**config.mk**
```make
export PLATFORM = ihp-sg13g2
export DESIGN_NAME = logistic_synth
export DESIGN_NICKNAME = d
export VERILOG_FILES = /design/src/rtl/logistic_pkg.sv /design/src/rtl/logistic_step.sv /design/src/rtl/logistic_synth.sv
export SDC_FILE = /design/constraint.sdc
export NUM_CORES = 2
export LEC_CHECK = 0
export BUFFER_PORTS_ARGS = -buffer_cell sg13g2_buf_2
export CAP_MARGIN = 20
export CORE_ASPECT_RATIO = 0.9
export CORE_UTILIZATION = 56
export CTS_CLUSTER_SIZE = 7
export DETAILED_ROUTE_END_ITERATION = 16
export PLACE_DENSITY = 0.72
export REMOVE_ABC_BUFFERS = 1
export SLEW_MARGIN = 0
export SYNTH_ARGS = -nofsm -noshare
export SYNTH_HDL_FRONTEND = slang
export SYNTH_SLANG_ARGS = --single-unit
```
**constraint.sdc**
```tcl
create_clock -name clk -period 8.4 [get_ports clk]
set_input_delay 1.68 -clock clk [delete_from_list [all_inputs] [get_ports clk]]
set_output_delay 1.68 -clock clk [all_outputs]
set_load 0.005 [all_outputs]
```
**src/rtl/logistic_pkg.sv**
```systemverilog
// logistic_pkg: sweep-mode and direction types plus fixed-point constants for the logistic-map synth.
// No ports. ONE and R_MAX are given at the default 16 fraction bits; one_of()/r_max_of()
// derive the same constants for any fraction width.
package logistic_pkg;

    typedef enum logic [1:0] {
        RAMP     = 2'd0,
        PINGPONG = 2'd1,
        HOLD     = 2'd2
    } mode_e;

    typedef enum logic {
        DIR_UP   = 1'b0,
        DIR_DOWN = 1'b1
    } dir_e;

    function automatic longint one_of(int frac);
        return longint'(1) << frac;
    endfunction

    function automatic longint r_max_of(int frac);
        return (longint'(4) << frac) - 1;
    endfunction

    localparam int FRAC_DEF = 16;
    localparam longint ONE = one_of(FRAC_DEF);
    localparam longint R_MAX = r_max_of(FRAC_DEF);

endpackage

```
**src/rtl/logistic_step.sv**
```systemverilog
// logistic_step: two-stage logistic-map arithmetic, x_next = min(r * x(1-x), 1 - lsb).
// Ports: clk, reset (async, active high); x (Q0.FRAC) and r (Q2.FRAC) operands;
// start latches p = x(1-x); valid flags the following cycle, when x_next (Q0.FRAC)
// holds r*p for the r presented in that cycle.
module logistic_step
    import logistic_pkg::*;
#(
    parameter int FRAC = 16
) (
    input  logic            clk,
    input  logic            reset,
    input  logic [FRAC-1:0] x,
    input  logic [FRAC+1:0] r,
    input  logic            start,
    output logic [FRAC-1:0] x_next,
    output logic            valid
);

    localparam logic [FRAC:0] ONE_L = (FRAC+1)'(one_of(FRAC));

    logic [FRAC-1:0] p_q, p_d;
    logic            busy_q, busy_d;
    logic [FRAC+1:0] rp;

    always_comb begin
        // x(1-x) never exceeds 0.25, so the product's integer bit is always zero
        p_d = start ? FRAC'(((2*FRAC+1)'(x) * (2*FRAC+1)'(ONE_L - {1'b0, x})) >> FRAC) : p_q;
        busy_d = start;
        rp = (FRAC+2)'(((2*FRAC+2)'(r) * (2*FRAC+2)'(p_q)) >> FRAC);
        x_next = |rp[FRAC+1:FRAC] ? {FRAC{1'b1}} : rp[FRAC-1:0];
        valid = busy_q;
    end

    always_ff @(posedge clk or posedge reset) begin
        if (reset) begin
            p_q <= '0;
            busy_q <= 1'b0;
        end else begin
            p_q <= p_d;
            busy_q <= busy_d;
        end
    end

endmodule

```
**src/rtl/logistic_synth.sv**
```systemverilog
// logistic_synth: logistic-map driven bank of square-wave oscillators mixed to 1-bit sigma-delta audio.
// Ports: clk; reset (async, active high); enable freezes everything when low; mode selects the
// r sweep (0 RAMP, 1 PINGPONG, 2/3 HOLD); osc_en masks oscillators into the mix; snd is the
// sigma-delta bit; level counts enabled oscillators that are high; iter_strobe pulses after each x/r update.
module logistic_synth
    import logistic_pkg::*;
#(
    parameter int N_OSC      = 8,
    parameter int ITER_LEN   = 15361,
    parameter int R_INC      = 2,
    parameter int FRAC       = 16,
    parameter int PHASE_BITS = 16,
    parameter int FREQ_RES   = 0,
    parameter int R_START    = 3 << FRAC,
    parameter int X_SEED     = 1 << (FRAC - 1)
) (
    input  logic                       clk,
    input  logic                       reset,
    input  logic                       enable,
    input  logic [1:0]                 mode,
    input  logic [N_OSC-1:0]           osc_en,
    output logic                       snd,
    output logic [$clog2(N_OSC+1)-1:0] level,
    output logic                       iter_strobe
);

    localparam int LW = $clog2(N_OSC + 1);
    localparam int AW = $clog2(2 * N_OSC);
    localparam int CW = $clog2(ITER_LEN);
    localparam logic [FRAC+1:0] R_MAX_R = (FRAC+2)'(r_max_of(FRAC));
    localparam logic [FRAC+1:0] R_START_R = (FRAC+2)'(R_START);
    localparam logic [FRAC+1:0] R_INC_R = (FRAC+2)'(R_INC);
    localparam logic [FRAC-1:0] X_SEED_X = FRAC'(X_SEED);

    logic [CW-1:0]         cnt_q, cnt_d;
    logic [FRAC-1:0]       x_q, x_d;
    logic [FRAC+1:0]       r_q, r_d;
    dir_e                  dir_q, dir_d;
    logic [FRAC-1:0]       f_q [N_OSC];
    logic [FRAC-1:0]       f_d [N_OSC];
    logic [PHASE_BITS-1:0] phase_q [N_OSC];
    logic [PHASE_BITS-1:0] phase_d [N_OSC];
    logic [LW-1:0]         level_q, level_d;
    logic [AW-1:0]         acc_q, acc_d;
    logic                  snd_q, snd_d;
    logic                  strobe_q, strobe_d;

    logic            start, step_valid, over, r_lo;
    logic [FRAC-1:0] x_step;
    logic [FRAC+2:0] r_up;
    logic [LW-1:0]   lvl;
    logic [AW-1:0]   acc_sum;

    logistic_step #(.FRAC(FRAC)) u_step (
        .clk    (clk),
        .reset  (reset),
        .x      (x_q),
        .r      (r_q),
        .start  (start),
        .x_next (x_step),
        .valid  (step_valid)
    );

    always_comb begin
        start = enable && cnt_q == CW'(ITER_LEN - 1);
        cnt_d = enable ? (start ? '0 : cnt_q + 1'b1) : cnt_q;
        r_up = {1'b0, r_q} + {1'b0, R_INC_R};
        over = r_up > {1'b0, R_MAX_R};
        r_lo = {1'b0, r_q} < {1'b0, R_START_R} + {1'b0, R_INC_R};
        x_d = x_q;
        r_d = r_q;
        dir_d = dir_q;
        f_d = f_q;
        // the update completes even if enable dropped after the p stage was launched
        if (step_valid) begin
            x_d = x_step == '0 ? X_SEED_X : x_step;
            if (mode == RAMP) begin
                r_d = over ? R_START_R : r_up[FRAC+1:0];
                x_d = over ? X_SEED_X : x_d;
            end else if (mode == PINGPONG) begin
                if (dir_q == DIR_UP) begin
                    r_d = over ? R_MAX_R : r_up[FRAC+1:0];
                    dir_d = over ? DIR_DOWN : DIR_UP;
                end else begin
                    r_d = r_lo ? R_START_R : r_q - R_INC_R;
                    dir_d = r_lo ? DIR_UP : DIR_DOWN;
                end
            end
            f_d[0] = x_d;
            for (int i = 1; i < N_OSC; i++) f_d[i] = f_q[i-1];
        end
        lvl = '0;
        for (int i = 0; i < N_OSC; i++) begin
            phase_d[i] = enable ? phase_q[i] + PHASE_BITS'(f_q[i] >> FREQ_RES) : phase_q[i];
            lvl = lvl + LW'(osc_en[i] & phase_q[i][PHASE_BITS-1]);
        end
        level_d = enable ? lvl : level_q;
        // acc < N_OSC and level <= N_OSC, so the sum always fits in AW bits
        acc_sum = acc_q + AW'(level_q);
        snd_d = enable && acc_sum >= AW'(N_OSC);
        acc_d = enable ? (snd_d ? acc_sum - AW'(N_OSC) : acc_sum) : acc_q;
        strobe_d = step_valid;
    end

    always_ff @(posedge clk or posedge reset) begin
        if (reset) begin
            cnt_q <= '0;
            x_q <= X_SEED_X;
            r_q <= R_START_R;
            dir_q <= DIR_UP;
            f_q <= '{default: '0};
            phase_q <= '{default: '0};
            level_q <= '0;
            acc_q <= '0;
            snd_q <= 1'b0;
            strobe_q <= 1'b0;
        end else begin
            cnt_q <= cnt_d;
            x_q <= x_d;
            r_q <= r_d;
            dir_q <= dir_d;
            f_q <= f_d;
            phase_q <= phase_d;
            level_q <= level_d;
            acc_q <= acc_d;
            snd_q <= snd_d;
            strobe_q <= strobe_d;
        end
    end

    assign snd = snd_q;
    assign level = level_q;
    assign iter_strobe = strobe_q;

endmodule

```
---- Word-level counts from Yosys, hierarchy flattened ----
Cells that the tools add are included.
word-level totals
  bits in registers ....................... 332
  output and inout bits ................... 6
operators by class
  add/subtract/negate cells ............... 21
  $mul .................................... 2
  order comparisons ....................... 3
  equality and inequality tests ........... 2
  muxes and demuxes ....................... 15
  bitwise operators ....................... 9
  reduce and logical (&&, ||, !) cells .... 8
operators by type and width
  kind                                                  count
  adder 16 bit                                          8
  two-way mux 18 bit                                    6
  two-way mux 16 bit                                    4
  multiplier 18 x 16 -> 34 bit                          1
  multiplier 16 x 33 -> 32 bit                          1
  adder 18 x 2 -> 19 bit, second input constant         1
  > comparator 19 x 18 -> 1 bit, second input constant  1
  less-than comparator 18 bit, second input constant    1
  subtractor 17 x 16 -> 18 bit, first input constant    1
  subtractor 18 x 2 -> 18 bit, second input constant    1
  adder 4 x 1 -> 4 bit                                  4
  logical NOT 16 bit                                    1
  adder 14 x 1 -> 14 bit, second input constant         1
  == test 14 bit, second input constant                 1
  two-way mux 14 bit                                    1
  bitwise AND 1 bit                                     8
  adder 3 x 1 -> 4 bit                                  1
  adder 4 bit                                           1
  >= comparator 4 bit, second input constant            1
  two-way mux 4 bit                                     1
  subtractor 4 bit, second input constant               1
  adder 2 x 1 -> 3 bit                                  1
  two-way mux 1 bit                                     3
  AND reduction 3 bit                                   1
  8 further kinds                                       9

---- Longest topological paths before layout ----
  word-level depth ........................ 8
  mapped depth ............................ 37
  depth with buffers taken out ............ 25

---- Hierarchy ----
Synthesis repeated with hierarchy kept, for this count alone.
unflattened totals
  cell total of the unflattened synthesis .. 6571
  area, all modules ....................... 79393.2 um^2
by module, submodules not included
  module          times used  cells an instance  area each (um^2)  seq. area each (um^2)
  logistic_step   1           4464               46296.5           783.8
  logistic_synth  1           2107               33096.7           14696.6

---- Least setup slack after synthesis ----
No wires, ideal clock.
  path kind ............................... reg-to-reg
  from .................................... register x_q[2]
  to ...................................... register u_step.p_q[12]
  library setup time ...................... 0.118 ns
  arrival time ............................ 3.962 ns
  setup slack ............................. 4.320 ns
  stages on the path, launching flop included .. 34
  path buffers ............................ 8
  period minus slack after synthesis ...... 4.080 ns
  cells stage by stage .................... dfrbpq_1 buf_16 buf_16 or4_1 buf_4 nor4_2 buf_4 xnor2_1 buf_8 a21o_1 buf_2 and2_1 buf_4 a21oi_1 a221oi_1 xnor2_1 xnor2_1 xnor2_1 mux2_1 a221oi_1 buf_4 o21ai_1 nand4_1 o21ai_1 a21o_2 a21oi_2 o21ai_1 a21oi_1 nor2_2 o21ai_1 a21o_2 a221oi_1 xnor2_1 mux2_1
on the way
  longest elaborated chain between the ends .. 2
ends and longest elaborated chain
  what                              line                   source
  start, declared                   logistic_synth.sv:36   logic [FRAC-1:0] x_q, x_d;
  start signal, assigned            logistic_synth.sv:108  x_q <= X_SEED_X;
  start signal, assigned            logistic_synth.sv:119  x_q <= x_d;
  subtractor 17 x 16 -> 18 bit      logistic_step.sv:27    p_d = start ? FRAC'(((2*FRAC+1)'(x) * (2*FRAC+1)'(ONE_L - {1'b0, x})) >> FRAC) : p_q;
  multiplier 16 x 33 -> 32 bit (*)  logistic_step.sv:27
  end signal, assigned              logistic_step.sv:39    p_q <= p_d;
  end, declared                     logistic_step.sv:21    logic [FRAC-1:0] p_q, p_d;
Every way passes the cells marked *; elsewhere a longest branch is shown, timed or not.
A chain may end at the register's enable or synchronous reset.

---- Worst setup path after layout ----
  from .................................... register r_q[7]
  to ...................................... register x_q[2]
on the way
  longest elaborated chain between the ends .. 7
  elaborated cells between the ends (all ways) .. 9
  classes of those cells .................. add/sub: 1; mul: 1; order compare: 1; mux: 4; reduce/logical: 2
ends and longest elaborated chain
  what                          line                   source
  start, declared               logistic_synth.sv:37   logic [FRAC+1:0] r_q, r_d;
  start signal, assigned        logistic_synth.sv:120  r_q <= r_d;
  multiplier 18 x 16 -> 34 bit  logistic_step.sv:29    rp = (FRAC+2)'(((2*FRAC+2)'(r) * (2*FRAC+2)'(p_q)) >> FRAC);
  OR reduction 2 bit            logistic_step.sv:30    x_next = |rp[FRAC+1:FRAC] ? {FRAC{1'b1}} : rp[FRAC-1:0];
  two-way mux 16 bit            logistic_step.sv:30
  logical NOT 16 bit            logistic_synth.sv:76   x_d = x_step == '0 ? X_SEED_X : x_step;
  two-way mux 16 bit            logistic_synth.sv:76
  two-way mux 16 bit            logistic_synth.sv:79   x_d = over ? X_SEED_X : x_d;
  two-way mux 16 bit (*)        logistic_synth.sv:77   if (mode == RAMP) begin
Marked as above.

==> results.ini <==
[route]
first_iter_violations = 2922
viasPerCell = 6.71
wl_per_cell_um = 25.7
wirelength_um = 158000
ant_nets = 0
drc = 0
vias = 41100
route.metal3.wl_um = 72000
firstDrtPassIters = 5
wl_metal4_um = 9980
wl_metal2_um = 74800

[sta]
finalWorstSetupSlack_ps = 2870
fin_crit_ps = 5530
timing.setup.tns_ps = 0
fin_skew_ps = 15.2
fmax_mhz = 181
rsz0062_at_grt = no
finalHoldViolations = 0
finalCritPeriodShare_pct = 65.9
setup_viol = 0
worst_slew_pin_slew_ps = 675
drv_fanout = 0
slew_viol_final = 0
slew_headroom_pct = 73.1

[layout]
drive_gt1_share_pct = 1.45
nFillCells = 7819
layout.nets = 6131
final_area_um2 = 75700
areaGrowthSynthToFinish_pct = -0.975
diodes = 0

[floorplanning]
initial_core_util_pct = 56.5
die_area_um2 = 164000
taps = 0
io_pins = 19
dieHeight_um = 386
die_w_um = 424
core_area_um2 = 135000
rows = 92

[placement]
routabilityCongestion = 0.585
io_buffers = 18
dpl_cell_area_um2 = 73100
dp_slack_ps = 2900
hpwl_um = 128000

[global_routing]
grt_usage_pct = 12.1
grt_pass1_wl_um = 248000
first_global_vias = 39100
antenna_found_initial = 0
grt_max_degree = 9
grt-ovfl-total = 0

[setup_path]
crit_fanout = 8
cp-end-kind = flop
path_class = reg -> reg
critPathRequiredTime_ps = 8530
worst_path_max_delay_cell = a221oi_1
r2r_start = r_q[7]
crit_start = r_q[7]
crit_path_end = x_q[2]
reg2reg_to = x_q[2]
path_common_cell = buf_1
r2r_slack_ps = 2870
slowest_delay_ps = 380
crit_arrival_ps = 5660
rr_worst_depth = 31
critPathLaunchType = flop

[outcome]
status = completed

[synthesis]
synth_area_um2 = 76500
synthTopCellsByArea = dfrbpq_1 (20%), xnor2_1 (14%), nand2_1 (8.3%)
synth.most_common_cell = nand2_1
yosys-mux-area-fraction_pct = 4.21
ys.flop_type = dfrbpq_1
synth_comb_area_leader = simple AND/OR/NAND/NOR gates
post_synth_inst_count = 6354
yosysUniqueCellTypes = 38
synth_top_area_share_pct = 20.2
ys_top_cells_by_count = nand2_1 (877), xnor2_1 (763), o21ai_1 (601)
synth-simple-area-share_pct = 27.2
synth_largest_area_cell = dfrbpq_1
synth-compound-area-share_pct = 18.6
synth_xor_area_share_pct = 19.6
postSynthAreaPerCell_um2 = 12.0
ys_seq_elements = 316
yosys_warnings = 1
yosysSeqAreaShare_pct = 20.2

[cts]
cts_hold_buffers = 0
cts-root-buf = buf_16
path_clk_slew_ps = 30
clock-sinks = 316
cts_resized = 0
cts_buffers = 55
h-tree-depth = 3
clk_latency_ps = 280
clock_path_buffers = 3
cts_tree = done
postCtsSetupRepairBufs = 0

[flow_run]
maxCapViolCount = 0

[worst_hold_path]
min_path_type = reg -> reg

[pwr]
vdd_ir_drop_max_uv = 1870
power_leakage_nw = 4050
power.density_nw_per_um2 = 49.8

layout by cell type (no fill, tap or decap), types with 66 or more instances in the layout:
cell type,synthesis,routed
nand2b_1,150,150
nor3_1,113,113
nand2_1,877,877
and2_1,158,158
nor2b_1,106,106
nor2_1,491,491
dfrbpq_1,316,316
xnor2_1,763,763
a21oi_1,417,417
a22oi_1,158,158
o21ai_1,601,601
a221oi_1,66,66
a21o_1,181,181
nand4_1,101,101
buf_1,539,446
inv_1,180,180
mux2_1,169,169
xor2_1,271,271
or2_1,98,98
nand3_1,195,195
through the flow:
| step | cells | power [mW] | hold WS, ps | util, % |
|---|---|---|---|---|
| after floorplan | 5597 | 2.28 | 259 | - |
| after global placement | 6061 | 2.30 | 269 | 54.1 |
| after detailed placement | 6061 | 2.31 | 273 | 54.1 |
| after CTS | 6120 | 3.78 | 278 | 56.0 |
| after global routing | 6120 | 3.86 | 288 | 56.0 |
| final | 6120 | 3.77 | 275 | 56.0 |
logic make-up after synthesis:
family	after synthesis
buffers and inverters	937
AO/OA/AOI/OAI	1426
XOR/XNOR	1034
flip-flops	316
AND/OR/NAND/NOR	2468
multiplexers	173
routing by layer:
layer   part of all wire [%]  up-vias  global-route usage, %
Metal2                    47    18700                   27.9
Metal5                  0.50        -                 0.0439
Metal4                   6.3       83                  0.457
Metal1                     -    20800                      -
Metal3                    46     1509                   20.5
final cells by class:
cell class | instances | area, µm² | area share, %
multi-input cells | 5101 | 53300 | 70.3
flip-flops and latches | 316 | 15500 | 20.4
repair buffers | 464 | 3400 | 4.49
clock buffers | 57 | 2590 | 3.41
inverters | 180 | 980 | 1.29
clock inverters | 2 | 18.1 | 0.0240
worst min-delay path by stage:
stage,cells past startpoint,slack (ps),from,end
after CTS,1,280,phase_q[100],phase_q[100]
final,1,270,phase_q[121],phase_q[121]
after detailed placement,1,270,phase_q[87],phase_q[87]
after global routing,1,290,phase_q[116],phase_q[116]
after global placement,1,270,phase_q[69],phase_q[69]
after floorplan,1,260,phase_q[122],phase_q[122]
power breakdown:
| part | internal, mW | total [mW] | switching, mW |
|---|---|---|---|
| Sequential | 2.08 | 2.11 | 0.0279 |
| Clock | 0.987 | 1.47 | 0.484 |
| Combinational | 0.0730 | 0.189 | 0.116 |
critical path, delay by kind of cell, from the launching register on:
family / cells / cell delay, ps
buffers and inverters: 6 / 1060
DFF: 1 / 220
xor gates and xnor gates: 8 / 1350
AOI/OAI and AO/OA: 13 / 2300
and+or+nand+nor: 4 / 430
state kept, by name, indices dropped and copies added (netlist names):
register / flops
acc_q: 4
cnt_q: 14
dir_q: 1
f_q: 113
iter_strobe: 1
level: 4
phase_q: 128
r_q: 18
snd: 1
u_step.p_q: 15
u_step.valid: 1
x_q: 16
Power figures use the tool's default switching activity.
